[src/rtl/regfile_rd_arbiter.sv]
// Round-robin arbiter sharing the single register-file read port among
// NUM_REQ requesters. A requester may lock the port for one extra grant so
// that rs1/rs2 reads land on back-to-back cycles. Read data is returned one
// cycle after the grant, with same-cycle write-back forwarding and x0 as zero.
module regfile_rd_arbiter #(
  parameter int NUM_REQ   = 4,
  parameter int DATA_BITS = 32,
  parameter int ADDR_BITS = 5,
  localparam int IDX_W    = (NUM_REQ > 1) ? $clog2(NUM_REQ) : 1
) (
  input  logic                         clk,
  input  logic                         reset_n,
  input  logic [NUM_REQ-1:0]           req_valid,
  input  logic [NUM_REQ-1:0]           req_lock,
  input  logic [NUM_REQ*ADDR_BITS-1:0] req_addr,
  output logic [NUM_REQ-1:0]           req_ready,
  output logic [ADDR_BITS-1:0]         rf_sel,
  input  logic [DATA_BITS-1:0]         rf_rdata,
  input  logic                         wr_en,
  input  logic [ADDR_BITS-1:0]         wr_addr,
  input  logic [DATA_BITS-1:0]         wr_data,
  output logic [NUM_REQ-1:0]           rsp_valid,
  output logic [IDX_W-1:0]             rsp_id,
  output logic [DATA_BITS-1:0]         rsp_data
);

  typedef enum logic {
    ST_ARB    = 1'b0,
    ST_LOCKED = 1'b1
  } state_e;

  state_e               state_q, state_d;
  logic [IDX_W-1:0]     ptr_q, ptr_d;
  logic [IDX_W-1:0]     owner_q, owner_d;

  logic                 lock_hold;
  logic                 gnt_any;
  logic                 gnt_vld;
  logic [IDX_W-1:0]     gnt_idx;
  logic [NUM_REQ-1:0]   gnt_oh;
  logic [ADDR_BITS-1:0] gnt_addr;
  logic [DATA_BITS-1:0] rd_data;

  logic [NUM_REQ-1:0]   rsp_valid_q;
  logic [IDX_W-1:0]     rsp_id_q;
  logic [DATA_BITS-1:0] rsp_data_q;

  // Successor index with wrap at NUM_REQ (NUM_REQ need not be a power of 2).
  function automatic logic [IDX_W-1:0] wrap_inc(input logic [IDX_W-1:0] idx);
    if (idx == IDX_W'(NUM_REQ - 1)) begin
      return '0;
    end
    return idx + IDX_W'(1);
  endfunction

  // Pick the winner: locked owner first, otherwise first valid from ptr onward.
  always_comb begin
    logic [IDX_W-1:0] cand;
    gnt_any   = 1'b0;
    gnt_idx   = '0;
    cand      = '0;
    lock_hold = (state_q == ST_LOCKED) && req_valid[owner_q];
    if (lock_hold) begin
      gnt_any = 1'b1;
      gnt_idx = owner_q;
    end else begin
      for (int k = 0; k < NUM_REQ; k++) begin
        cand = IDX_W'((int'(ptr_q) + k) % NUM_REQ);
        if (!gnt_any && req_valid[cand]) begin
          gnt_any = 1'b1;
          gnt_idx = cand;
        end
      end
    end
  end

  // No grant is offered while reset is held, even though inputs may be valid.
  assign gnt_vld = gnt_any && reset_n;

  // One-hot grant and the granted requester's register index.
  always_comb begin
    gnt_oh   = '0;
    gnt_addr = '0;
    for (int i = 0; i < NUM_REQ; i++) begin
      if (gnt_vld && (gnt_idx == IDX_W'(i))) begin
        gnt_oh[i] = 1'b1;
        gnt_addr  = req_addr[i*ADDR_BITS +: ADDR_BITS];
      end
    end
  end

  assign req_ready = gnt_oh;
  assign rf_sel    = gnt_addr;

  // Read result: x0 is hard zero, then forwarded write-back, then the mux.
  always_comb begin
    if (gnt_addr == '0) begin
      rd_data = '0;
    end else if (wr_en && (wr_addr == gnt_addr)) begin
      rd_data = wr_data;
    end else begin
      rd_data = rf_rdata;
    end
  end

  // Next pointer and lock state; a held lock always returns to ARB afterwards.
  always_comb begin
    ptr_d   = ptr_q;
    state_d = state_q;
    owner_d = owner_q;
    if (lock_hold) begin
      ptr_d   = wrap_inc(owner_q);
      state_d = ST_ARB;
    end else begin
      state_d = ST_ARB;
      if (gnt_vld) begin
        ptr_d = wrap_inc(gnt_idx);
        if (req_lock[gnt_idx]) begin
          state_d = ST_LOCKED;
          owner_d = gnt_idx;
        end
      end
    end
  end

  // Arbitration state registers.
  always_ff @(posedge clk or negedge reset_n) begin
    if (!reset_n) begin
      state_q <= ST_ARB;
      ptr_q   <= '0;
      owner_q <= '0;
    end else begin
      state_q <= state_d;
      ptr_q   <= ptr_d;
      owner_q <= owner_d;
    end
  end

  // Response registers; id and data hold their last value when idle.
  always_ff @(posedge clk or negedge reset_n) begin
    if (!reset_n) begin
      rsp_valid_q <= '0;
      rsp_id_q    <= '0;
      rsp_data_q  <= '0;
    end else begin
      rsp_valid_q <= gnt_oh;
      if (gnt_vld) begin
        rsp_id_q   <= gnt_idx;
        rsp_data_q <= rd_data;
      end
    end
  end

  assign rsp_valid = rsp_valid_q;
  assign rsp_id    = rsp_id_q;
  assign rsp_data  = rsp_data_q;

endmodule
[config.mk]
export PLATFORM = ihp-sg13g2
export DESIGN_NAME = regfile_rd_arbiter
export DESIGN_NICKNAME = d
export VERILOG_FILES = /design/src/rtl/regfile_rd_arbiter.sv
export SDC_FILE = /design/constraint.sdc
export NUM_CORES = 1
export LEC_CHECK = 0
export BUFFER_PORTS_ARGS = -buffer_cell sg13g2_buf_2
export CAP_MARGIN = 30
export CORE_MARGIN = 35
export CORE_UTILIZATION = 48
export DETAILED_ROUTE_END_ITERATION = 8
export GPL_TIMING_DRIVEN = 0
export PLACE_DENSITY = 0.89
export SLEW_MARGIN = 20
export SYNTH_ARGS = -nofsm -noshare
export SYNTH_HDL_FRONTEND = slang
export SYNTH_SLANG_ARGS = --single-unit
[constraint.sdc]
create_clock -name clk -period 2.6 [get_ports clk]
set_clock_uncertainty 0.05 [all_clocks]
set_input_delay 0.13 -clock clk [delete_from_list [all_inputs] [get_ports clk]]
set_output_delay 0.13 -clock clk [all_outputs]
set_load 0.05 [all_outputs]
# ---- Word level (Yosys, flattened, before mapping)
# Cells that the tools add are included.
dict set report totals {
  out_inout_bits 47
  wordCells 89
  reg_bits 43
  in_bits 100
}
dict set report op_classes {
  add_sub_neg 5
  n_lt_le_gt_ge 6
  bitwise 1
  n_reduce_logical 17
  mux 49
  n_eq_ne 5
}
# op n
set op_table {}
lappend op_table {{32-bit 2-to-1 mux} 2}
lappend op_table {{1-bit 2-to-1 mux} 26}
lappend op_table {{2-bit 2-to-1 mux} 11}
lappend op_table {{5-bit 2-to-1 mux} 4}
lappend op_table {{2-bit by 3-bit less-than comparator with 1-bit output, second input constant} 6}
lappend op_table {{1-bit binary-select mux with 2-bit select} 6}
lappend op_table {{1-bit logical AND} 10}
lappend op_table {{2-bit by 1-bit adder with 2-bit output, second input constant} 3}
lappend op_table {{2-bit == test, second input constant} 3}
lappend op_table {{5-bit == test} 1}
lappend op_table {{5-bit logical NOT} 1}
lappend op_table {{2-bit adder, second input constant} 2}
lappend op_table {{1-bit logical NOT} 3}
lappend op_table {{3-bit AND reduction} 1}
lappend op_table {{2-bit by 1-bit == test with 1-bit output, second input constant} 1}
lappend op_table {{2-bit logical NOT} 1}
lappend op_table {{2-bit nonzero test} 1}
lappend op_table {{1-bit NOT} 1}

# ---- Longest topological paths before layout
# Gate-level depths: netlist of the first run.
dict set report depth {
  ltp_word 26
  mapped_depth 13
  ltp_nobuf 10
}

# ---- Worst setup path after synthesis of the first run
# Ideal clock, no wire load.
dict set report synth_timing {
  path_type {reg-to-reg}
  startpoint {register owner_q[1]}
  endpoint {register rsp_data_q[10], in the netlist rsp_data[10]}
  arrival_ns 1.826
  t_required_ns 2.424
  setup_ns 0.126
  stages_incl_launch_ff 14
  setup_slack_ns 0.598
  synth_period_minus_slack_ns 2.002
  path_buffers 3
  cell_sequence {dfrbpq_1 -> mux2_2 -> nand2_2 -> nand4_1 -> nand2_2 -> buf_8 -> mux4_1 -> and2_1 -> nor2_1 -> nand4_1 -> buf_4 -> buf_2 -> nand3_1 -> nand3_1}
}
dict set report synth_via {
  elab_chain_cells 14
  elab_cells_between_ends 23
  cone_classes {eq/ne: 4; mux: 10; reduce/logical: 9}
}
# element line
set synth_lines {}
lappend synth_lines {{start, declared} 34} ;# logic [IDX_W-1:0] owner_q, owner_d;
lappend synth_lines {{start signal, assigned} 135} ;# owner_q <= owner_d;
lappend synth_lines {{1-bit binary-select mux with 2-bit select} 62} ;# lock_hold = (state_q == ST_LOCKED) && req_valid[owner_q];
lappend synth_lines {{1-bit 2-to-1 mux (not written as such)} 62}
lappend synth_lines {{1-bit logical AND} 62}
lappend synth_lines {{2-bit 2-to-1 mux or 1-bit 2-to-1 mux (tied branches)} 63} ;# if (lock_hold) begin
lappend synth_lines {{2-bit logical NOT or 1-bit logical AND (tied branches)} {85, 78}}
lappend synth_lines {{1-bit logical AND} 85} ;# if (gnt_vld && (gnt_idx == IDX_W'(i))) begin
lappend synth_lines {{5-bit 2-to-1 mux (3 in a row)} 85}
lappend synth_lines {{5-bit 2-to-1 mux (*)} 85}
lappend synth_lines {{via rf_sel[2]} 17} ;# output logic [ADDR_BITS-1:0] rf_sel,
lappend synth_lines {{5-bit == test} 99} ;# end else if (wr_en && (wr_addr == gnt_addr)) begin
lappend synth_lines {{1-bit logical AND} 99}
lappend synth_lines {{32-bit 2-to-1 mux} 99}
lappend synth_lines {{32-bit 2-to-1 mux (*)} 97} ;# if (gnt_addr == '0) begin
lappend synth_lines {{end signal, assigned} 149} ;# rsp_data_q <= rd_data;
lappend synth_lines {{end, declared} 46} ;# logic [DATA_BITS-1:0] rsp_data_q;
# The timed path passes the listed nets; every way through them passes the cells marked *. The select of a mux whose other input is x is not followed.
# A chain may end at the register's enable or synchronous reset.

# ---- Final worst setup path of the first run
dict set report layout_timing {
  startpoint {register owner_q[1]}
  endpoint {register rsp_data_q[19], in the netlist rsp_data[19]}
}
dict set report layout_via {
  elab_chain_cells 14
  elab_cells_between_ends 23
  cone_classes {eq/ne: 4; mux: 10; reduce/logical: 9}
}
# element line
set layout_lines {}
lappend layout_lines {{1-bit binary-select mux with 2-bit select} 62}
lappend layout_lines {{1-bit 2-to-1 mux (not written as such)} 62}
lappend layout_lines {{1-bit logical AND} 62}
lappend layout_lines {{2-bit 2-to-1 mux or 1-bit 2-to-1 mux (tied branches)} 63}
lappend layout_lines {{2-bit logical NOT or 1-bit logical AND (tied branches)} {85, 78}}
lappend layout_lines {{1-bit logical AND} 85}
lappend layout_lines {{5-bit 2-to-1 mux (4 in a row)} 85}
lappend layout_lines {{5-bit == test} 99}
lappend layout_lines {{1-bit logical AND} 99}
lappend layout_lines {{32-bit 2-to-1 mux} 99}
lappend layout_lines {{32-bit 2-to-1 mux} 97}
# Several ways; a longest one is shown, not always the timed one. The select of a mux whose other input is x is not followed.

==> parameters.txt, run 1 <==
Parameter                              Value

Run status
  Run status ... completed

Worst setup path
  Critical path required time ... 2.65 ns
  Critical Setup Path Class ... flip-flop to flip-flop
  R2R cell count ... 16
  Worst r2r dst ... rsp_data[19]
  Setup slack, reg-to-reg ... 0.14 ns
  Crit-path max FO ... 8
  Worst Setup End Kind ... flip-flop
  Slowest stage delay, CP ... 0.26 ns
  Critical path arrival ... 2.51 ns
  WP buf/inv ... 6
  Start of the worst register-to-register path ... owner_q[1]
  Max stage delay cell, worst path ... mux4_1
  Kind of launch point of the worst setup path ... flip-flop
  Crit-path cells ... mux2_2, nand2_2, nand4_1, nand2_2, buf_8, buf_4, mux4_1, nand3_1, nand4_1, nor4_2, buf_8, buf_4, buf_16, buf_2, nand3b_1, nand3_1
  Top cell family by delay on the critical path ... simple AND/OR/NAND/NOR gates

Placement
  Total half-perimeter wirelength after legalization and detailed placement ... 13700 µm
  RD Place Congestion ... 0.611
  Number of buffers added on ports ... 146
  Cell Area, Placed ... 6350 µm²
  Setup WS pre-CTS ... -0.373 ns

Logic synthesis
  Share of the synthesized area in the top cell type ... 43.7%
  Synth area leaders ... dfrbpq_1, nand3_1, nand3b_1
  Yosys reg bits ... 43
  Most common flop cell mapped by yosys ... dfrbpq_1
  Synth Area per Inst ... 16.9 µm²
  Part of the Yosys area used for sequential elements ... 43.7%
  Top cell type by total area after synthesis ... dfrbpq_1
  Cell Area, Synth ... 4820 µm²
  Mapped Nets ... 385
  Number of instances in the synthesized netlist ... 285
  Synth warnings ... 1
  Yosys cell types ... 29

Final layout
  Synth-to-layout area growth ... 35.7%
  # diodes ... 0
  Total non-filler cell area in the finished layout ... 6540 µm²
  Area occupied by registers ... 2110 µm²
  Core Util, Final ... 69.3%
  Share of post-route cells with drive strength above 1 ... 39.9%
  Post-layout nets ... 571
  Number of fill cells in the layout ... 443
  Area occupied by multi-input gates ... 2230 µm²

Floorplanning
  Total number of tap cells ... 0
  Std-Cell Core Area ... 9430 µm²
  Die width ... 170 µm
  Initial cell density of the core ... 51.1%
  Row count ... 25
  Y dimension of the die ... 170 µm
  Number of ports placed on the die boundary ... 147
  Die footprint ... 29000 µm²

Clocking
  Hold buffer count at cts ... 0
  Inserted Clock Buffers ... 9
  Cell chosen for the clock root ... buf_4
  Clock tree from TritonCTS ... done
  Clock tree sinks ... 43
  Clock latency of the later-clocked register in the worst-skew pair ... 0.23 ns
  # H-tree levels ... 3
  Clock-pin slew of the registers on the worst-case setup and hold paths ... 0.05 ns
  CTS Buffer Depth ... 2

STA
  Share of the cycle needed by the critical path after routing ... 94.7%
  Max-fanout violation count ... 0
  Actual slew at the worst max-slew pin ... 0.248 ns
  Slack of the critical path ... 0.139 ns
  Max-slew violation total from the final report ... 0
  # setup viols final ... 0
  Minimum period implied by the final worst setup slack ... 2.46 ns
  Number of hold-slack violations in the final timing report ... 0
  Setup TNS ... 0 ns
  Fmax ... 406 MHz
  Relative max-transition margin ... 90.1%

Detailed routing
  Total number of vias ... 2808
  Average detailed-routed wire length per instance ... 33.2 µm
  Number of iterations in the first detailed-routing pass ... 4
  Routed wire length ... 15700 µm
  Antenna viol nets, final ... 0
  Detailed Route Iter0 Violations ... 128
  DR vias/cell ... 5.92
  Post-route DRC ... 0

Power and ir drop
  Overall power ... 3.31 mW
  Areal power density over the cells ... 507 nW/µm²
  Static Leak ... 236 nW
  Maximum vdd drop ... 5.19 mV

Global routing
  Number of global-route vias before repair ... 2819
  Maximum number of pins on one net before global-route repair ... 9
  Wire length of the first global-routing pass ... 22000 µm
  GRT Resource Usage Total ... 7.06%
  Remaining global-route overflow ... 0
  Antenna violations before repair ... 0

Hold path
  Hold Path Depth ... 3
  Worst hold path endpoint ... rsp_data[20]
  Worst min path class ... input port to flip-flop
  Worst min-delay path startpoint ... rf_rdata[20]

Job
  Reported max-cap violation count ... 0
tightest hold or removal path: cells and delay by family:
kind                   cells  cell delay, ns
buffers and inverters      1            0.06
and+or+nand+nor            2            0.10
cells in the final DEF (no fill, tap or decap), drive strengths merged:
master,n
xnor2,3
and2,11
a21oi,4
inv,15
buf,204
nor4,2
mux4,4
nor3,2
mux2,6
nand3b,35
a22oi,2
a221oi,3
nand3,71
nand2b,5
and3,1
nand2,42
a21o,4
nor2,7
dfrbpq,43
nor2b,4
nand4,3
o21ai,3
Yosys cell counts (2+ instances only):
cell      instances
a21o_1            4
a21oi_1           4
a221oi_1          3
a22oi_1           2
and2_1           11
buf_1             4
buf_16            3
buf_2             2
buf_8            10
dfrbpq_1         43
inv_1            10
mux2_2            5
mux4_1            4
nand2_1          39
nand2_2           3
nand2b_1          5
nand3_1          71
nand3b_1         35
nand4_1           3
nor2_1            7
nor2b_1           4
nor3_1            2
o21ai_1           3
xnor2_1           3
metal layers:
layer	vias to the layer above	routed length, µm	global-route usage [%]
Metal5	-	1	0
Metal4	2	424	0.107
Metal3	96	7450	11.8
Metal2	1290	7880	16.8
Metal1	1420	-	-
where the power goes:
part / switching (mW) / internal (mW)
logic: 1.03 / 0.633
clock network: 0.156 / 0.133
registers: 0.0922 / 1.27
kinds of logic after synthesis:
kind of cell | share of synthesized area (%)
xor+xnor | 0.903
buf+inv | 10.1
mux | 5.61
compound gates | 3.72
simple gates | 35.9
flops | 43.7
flip-flops by register name, summed over array words and instances (netlist names):
| name | flops |
|---|---|
| owner_q | 2 |
| rsp_data | 32 |
| rsp_id | 2 |
| state_q | 1 |
| ptr_q | 2 |
| rsp_valid | 4 |
through the flow:
stage                     instances  hold slack [ns]
after floorplan                 285            0.177
after global placement          431            0.239
after detailed placement        459            0.244
after CTS                       474           0.0347
after global routing            474           0.0268
final                           474           0.0464
area by class of cell:
class                           count  area share (%)
Clock inverter                      5           0.416
Inverter                           10           0.832
Clock buffer                        9            2.00
Multi-Input combinational cell    212            34.0
Timing Repair Buffer              175            23.9
Sequential cell                    43            32.2
Buffer                             20            6.63
worst max-delay path by stage:
stage,startpoint,end,slack [ns],cells past startpoint
after floorplan,owner_q[1],rsp_data[10],0.60,13
after global placement,reset_n,rsp_data[27],0.35,12
after detailed placement,owner_q[1],rsp_data[29],-0.37,16
after CTS,owner_q[1],rsp_data[27],0.01,16
after global routing,owner_q[1],rsp_data[19],-0.007,16
final,owner_q[1],rsp_data[19],0.14,16
timing repair:
action                     4_1_cts  5_1_grt
pin swaps                        1        1
resized for setup                2        9
setup endpoints to repair       32       27
setup buffers                    1        0
Note: power is estimated with default switching activity, not from simulation.
==> run 2, diff against run 1 <==
--- a/config.mk
+++ b/config.mk
@@ -7,7 +7,7 @@
 export LEC_CHECK = 0
 export BUFFER_PORTS_ARGS = -buffer_cell sg13g2_buf_2
 export CAP_MARGIN = 30
-export CORE_MARGIN = 35
+export CORE_MARGIN = 22
 export CORE_UTILIZATION = 48
 export DETAILED_ROUTE_END_ITERATION = 8
 export GPL_TIMING_DRIVEN = 0
==> parameters.txt, run 2 (synthesized netlist as in run 1, its figures left out) <==
Parameter                              Value

Run status
  Run status ... completed

Detailed routing
  Routed wire length ... 13900 µm
  Wire length on Metal4 ... 419 µm
  Average detailed-routed wire length per instance ... 29.3 µm
  Detailed Route Iter0 Violations ... 168
  Number of iterations in the first detailed-routing pass ... 4
  Highest metal layer used by the detailed router ... Metal4
  Total Metal3 wirelength after detailed routing ... 6060 µm
  Total number of vias ... 2771
  DR vias/cell ... 5.83
  Antenna viol nets, final ... 0
  Sum of routed wire segments on Metal2 ... 7440 µm
  Post-route DRC ... 0

STA
  Fmax ... 413 MHz
  Max-fanout violation count ... 0
  Actual slew at the worst max-slew pin ... 0.247 ns
  Max-slew violation total from the final report ... 0
  Share of the cycle needed by the critical path after routing ... 93.1%
  # setup viols final ... 0
  Setup TNS ... 0 ns
  RSZ-0062 raised after global routing ... no
  Number of hold-slack violations in the final timing report ... 0
  Minimum period implied by the final worst setup slack ... 2.42 ns
  Relative max-transition margin ... 90.2%

Placement
  RD Place Congestion ... 0.609
  Number of buffers added on ports ... 146
  Total half-perimeter wirelength after legalization and detailed placement ... 11600 µm

Clocking
  Clock tree from TritonCTS ... done
  Clock tree sinks ... 43
  CTS Buffer Depth ... 2
  Hold buffer count at cts ... 0
  Cell chosen for the clock root ... buf_4
  Inserted Clock Buffers ... 9
  # H-tree levels ... 3
  Clock latency of the later-clocked register in the worst-skew pair ... 0.23 ns
  Clock-pin slew of the registers on the worst-case setup and hold paths ... 0.05 ns

Final layout
  Leading cell type in the layout, fill and taps excluded ... buf_2
  Share of post-route cells with drive strength above 1 ... 40.0%
  Synth-to-layout area growth ... 35.9%
  Area occupied by multi-input gates ... 2230 µm²
  Area occupied by registers ... 2110 µm²
  # diodes ... 0
  Number of fill cells in the layout ... 512
  Flip-flop count of the largest register, all copies and words added ... 32
  Post-layout nets ... 572
  Core Util, Final ... 66.8%
  Leading cell types in the layout, fill and taps excluded ... buf_2, nand3_1, dfrbpq_1

Power and ir drop
  Maximum vdd drop ... 4.16 mV
  Overall power ... 3.30 mW
  Areal power density over the cells ... 504 nW/µm²
  Static Leak ... 250 nW

Worst setup path
  Critical Setup Path Class ... flip-flop to flip-flop
  Critical path arrival ... 2.49 ns
  Crit-path max FO ... 8
  Worst Setup End Kind ... flip-flop
  Max stage delay cell, worst path ... mux4_1
  Kind of launch point of the worst setup path ... flip-flop
  Slowest stage delay, CP ... 0.27 ns
  Crit-path cells ... mux2_2, nand2_2, nand4_1, nand2_2, buf_8, buf_4, mux4_1, nand3_1, nand4_1, nor4_2, buf_8, buf_4, buf_8, buf_2, nand3_1, nand3_1
  Critical path required time ... 2.66 ns

Floorplanning
  Total number of tap cells ... 0
  Y dimension of the die ... 144 µm
  Die footprint ... 20800 µm²
  Number of ports placed on the die boundary ... 147
  Std-Cell Core Area ... 9810 µm²
  Initial cell density of the core ... 49.1%
  Row count ... 26
  Die width ... 144 µm

Global routing
  Remaining global-route overflow ... 0
  Wire length of the first global-routing pass ... 20600 µm
  Antenna violations before repair ... 0
  Maximum number of pins on one net before global-route repair ... 9
  GRT Resource Usage Total ... 8.93%
  Number of global-route vias before repair ... 2786

Hold path
  Worst min path class ... input port to flip-flop

Job
  Reported max-cap violation count ... 0
[run 2: changes by cell type in the layout (fill, tap and decap cells not counted)]
cell	before	now
buf_1	24	25
dfrbpq_1	43	42
dfrbpq_2	0	1
[run 2: repair_timing]
item	4_1_cts	5_1_grt
cloned	0	0
setup endpoints to repair	32	29
gates resized for setup	3	9
pin swaps	1	1
setup buffers	1	2
hold endpoints to repair	0	0
[run 2: per-stage QoR]
step | std cells | setup WS [ns] | hold WS, ns | cell area (µm²)
2_1_floorplan | 285 | 0.598 | 0.177 | 4820
3_3_place_gp | 431 | 0.304 | 0.238 | 6150
3_5_place_dp | 458 | -0.432 | 0.244 | 6340
4_1_cts | 473 | 0.0712 | 0.0320 | 6520
5_1_grt | 475 | 0.00724 | 0.0220 | 6550
6_report | 475 | 0.179 | 0.0382 | 6550
[run 2: path summary, 6_finish.rpt]
kind	startpoint	endpoint	slack (ns)	cells past startpoint
max in group asynchronous	reset_n	owner_q[0]	1.67	4
worst min register to register	rsp_data[26]	rsp_data[26]	0.25	2
worst min-delay path	wr_data[25]	rsp_data[25]	0.04	3
worst max register to register	owner_q[1]	rsp_data[29]	0.18	16
worst max-delay path	owner_q[1]	rsp_data[29]	0.18	16
min in group asynchronous	reset_n	rsp_data[7]	0.24	2
[run 2: cell type report]
class	count	share of cell area, %
Inverter	10	0.831
Clock inverter	5	0.416
Timing Repair Buffer	176	24.0
Buffer	20	6.62
Sequential cell	43	32.2
Multi-Input combinational cell	212	34.0
Clock buffer	9	1.99
[run 2: layer usage]
metal,vias up,GRT usage [%]
Metal4,0,0.110
Metal3,79,13.5
Metal5,-,0
Metal1,1419,-
Metal2,1273,23.3
[run 2: critical path: cells and delay by family (launching register included)]
family                 cells  cell delay [ns]
DFF                        1             0.22
and+or+nand+nor            8             0.86
buffers and inverters      6             0.71
muxes                      2             0.47
[run 2: power by group]
group          internal [mW]  total, mW  switching [mW]
Clock                  0.133      0.289           0.156
Sequential              1.27       1.36          0.0919
Combinational          0.637       1.65            1.01
Total                   2.04       3.30            1.26
==> run 3, diff against run 2 <==
--- a/config.mk
+++ b/config.mk
@@ -7,10 +7,12 @@
 export LEC_CHECK = 0
 export BUFFER_PORTS_ARGS = -buffer_cell sg13g2_buf_2
 export CAP_MARGIN = 30
+export CORE_ASPECT_RATIO = 2
 export CORE_MARGIN = 22
 export CORE_UTILIZATION = 48
 export DETAILED_ROUTE_END_ITERATION = 8
 export GPL_TIMING_DRIVEN = 0
+export MAX_ROUTING_LAYER = Metal4
 export PLACE_DENSITY = 0.89
 export SLEW_MARGIN = 20
 export SYNTH_ARGS = -nofsm -noshare
==> parameters.txt, run 3 (synthesized netlist as in run 1, its figures left out) <==
Parameter                              Value

Run status
  Run status ... completed

Placement
  RD Place Congestion ... 0.732
  Cell Area, Placed ... 6350 µm²
  Setup WS pre-CTS ... -0.498 ns
  Total half-perimeter wirelength after legalization and detailed placement ... 12300 µm
  Number of placed cells counting well taps ... 459
  Number of buffers added on ports ... 146

Worst setup path
  Crit path launch ... owner_q[1]
  Crit-path max FO ... 8
  Critical path arrival ... 2.44 ns
  Slowest stage delay, CP ... 0.23 ns
  WP buf/inv ... 7
  Top cell family by delay on the critical path ... buffers and inverters
  Total stage count of the critical path ... 17
  R2R cell count ... 17
  Critical path required time ... 2.59 ns
  Start of the worst register-to-register path ... owner_q[1]
  Crit-path cells ... mux2_2, nand2_2, nand4_1, buf_2, nand2_2, buf_8, buf_4, mux2_2, a22oi_1, xnor2_1, nor4_2, buf_8, buf_4, buf_16, buf_2, nand3b_1, nand3_1
  Max stage delay cell, worst path ... dfrbpq_1
  Critical Setup Path Class ... flip-flop to flip-flop
  Worst Setup End Kind ... flip-flop
  Kind of launch point of the worst setup path ... flip-flop

Floorplanning
  Total number of tap cells ... 0
  Y dimension of the die ... 186 µm
  Die footprint ... 21300 µm²
  Number of ports placed on the die boundary ... 147
  Initial cell density of the core ... 48.9%
  Row count ... 37
  Std-Cell Core Area ... 9870 µm²
  Die width ... 115 µm

STA
  Minimum period implied by the final worst setup slack ... 2.45 ns
  Share of the cycle needed by the critical path after routing ... 94.3%
  Actual slew at the worst max-slew pin ... 0.247 ns
  Max-slew violation total from the final report ... 0
  Number of hold-slack violations in the final timing report ... 0
  Fmax ... 408 MHz
  Relative max-transition margin ... 90.1%
  Max-fanout violation count ... 0
  # setup viols final ... 0
  Setup TNS ... 0 ns
  Slack of the critical path ... 0.148 ns

Global routing
  Antenna violations before repair ... 0
  Remaining global-route overflow ... 0
  Number of global-route vias before repair ... 2800
  Wire length of the first global-routing pass ... 21000 µm
  GRT Resource Usage Total ... 13.3%
  Maximum number of pins on one net before global-route repair ... 9

Final layout
  Post-layout nets ... 574
  Leading cell type in the layout, fill and taps excluded ... buf_2
  Leading cell types in the layout, fill and taps excluded ... buf_2, nand3_1, dfrbpq_1
  Synth-to-layout area growth ... 38.0%
  Flip-flop count of the largest register, all copies and words added ... 32
  Fin cells ... 477
  Share of post-route cells with drive strength above 1 ... 40.0%
  # diodes ... 0
  Total non-filler cell area in the finished layout ... 6650 µm²

Detailed routing
  Total number of vias ... 2808
  Wire length on Metal4 ... 1110 µm
  Antenna viol nets, final ... 0
  Detailed Route Iter0 Violations ... 269
  Average detailed-routed wire length per instance ... 30.4 µm
  DR vias/cell ... 5.89
  Sum of routed wire segments on Metal2 ... 8310 µm
  Routed wire length ... 14500 µm
  Post-route DRC ... 0
  Total Metal3 wirelength after detailed routing ... 5060 µm
  Number of iterations in the first detailed-routing pass ... 4

Power and ir drop
  Static Leak ... 248 nW
  Areal power density over the cells ... 521 nW/µm²
  Maximum vdd drop ... 6.16 mV

Clocking
  Clock-pin slew of the registers on the worst-case setup and hold paths ... 0.03 ns
  CTS Buffer Depth ... 2
  Clock latency of the later-clocked register in the worst-skew pair ... 0.17 ns
  Hold buffer count at cts ... 0
  Clock tree sinks ... 43
  # H-tree levels ... 3
  Clock tree from TritonCTS ... done
  Inserted Clock Buffers ... 9
  Cell chosen for the clock root ... buf_8

Hold path
  Worst min-delay path startpoint ... wr_data[17]
  Hold Path Depth ... 3
  Worst min path class ... input port to flip-flop

Job
  Reported max-cap violation count ... 0
-- run 3: changes by cell type in the layout (fill, tap and decap cells not counted) --
cell | previous run | this run
a21oi_1 | 4 | 3
a21oi_2 | 0 | 1
buf_1 | 25 | 26
buf_2 | 155 | 156
buf_4 | 12 | 3
buf_8 | 10 | 19
dfrbpq_1 | 42 | 43
dfrbpq_2 | 1 | 0
-- run 3: cell type report --
type	instances	area, µm²
Fill cell	524	3220
Sequential cell	43	2110
Multi-Input combinational cell	212	2230
Clock inverter	5	27.2
Clock buffer	9	212
Buffer	20	434
Inverter	10	54.4
Timing Repair Buffer	178	1590
-- run 3: final timing paths --
kind	slack [ns]	to
max	0.15	rsp_data[6]
max in group asynchronous	1.74	rsp_data[23]
min	0.10	rsp_data[17]
min reg2reg	0.25	rsp_data[3]
min in group asynchronous	0.42	rsp_data[6]
max reg2reg	0.15	rsp_data[6]
-- run 3: what timing repair did --
action / in CTS / in global routing
pin swaps: 1 / 2
gates resized for setup: 3 / 9
endpoints found under the setup margin: 32 / 28
setup buffers: 2 / 2
endpoints found under the hold margin: 0 / 0
-- run 3: worst reg2reg max path, delay by kind of cell (launching register included) --
family / cells / stage delay, ns
buf+inv: 7 / 0.81
simple gates: 6 / 0.54
mux: 2 / 0.40
flops: 1 / 0.23
compound gates: 1 / 0.18
xor+xnor: 1 / 0.12
-- run 3: layer usage --
layer / track usage [%] / part of all wire [%] / vias up
Metal3: 11.5 / 35 / 109
Metal1: - / - / 1432
Metal2: 28.6 / 57 / 1267
Metal5: - / 0 / -
Metal4: 0.475 / 7.7 / 0
-- run 3: per-stage QoR --
step / power, mW / util, % / hold slack [ns]
5_1_grt: 3.63 / 67.4 / 0.0918
2_1_floorplan: 2.51 / - / 0.177
3_3_place_gp: 2.94 / 62.3 / 0.239
4_1_cts: 3.47 / 67.0 / 0.0889
3_5_place_dp: 3.02 / 64.3 / 0.246
6_report: 3.47 / 67.4 / 0.102
-- run 3: power breakdown --
group / internal [mW] / switching, mW / total (mW)
Clock: 0.260 / 0.177 / 0.437
Sequential: 1.27 / 0.0956 / 1.37
Combinational: 0.640 / 1.02 / 1.66
Total: 2.17 / 1.29 / 3.47
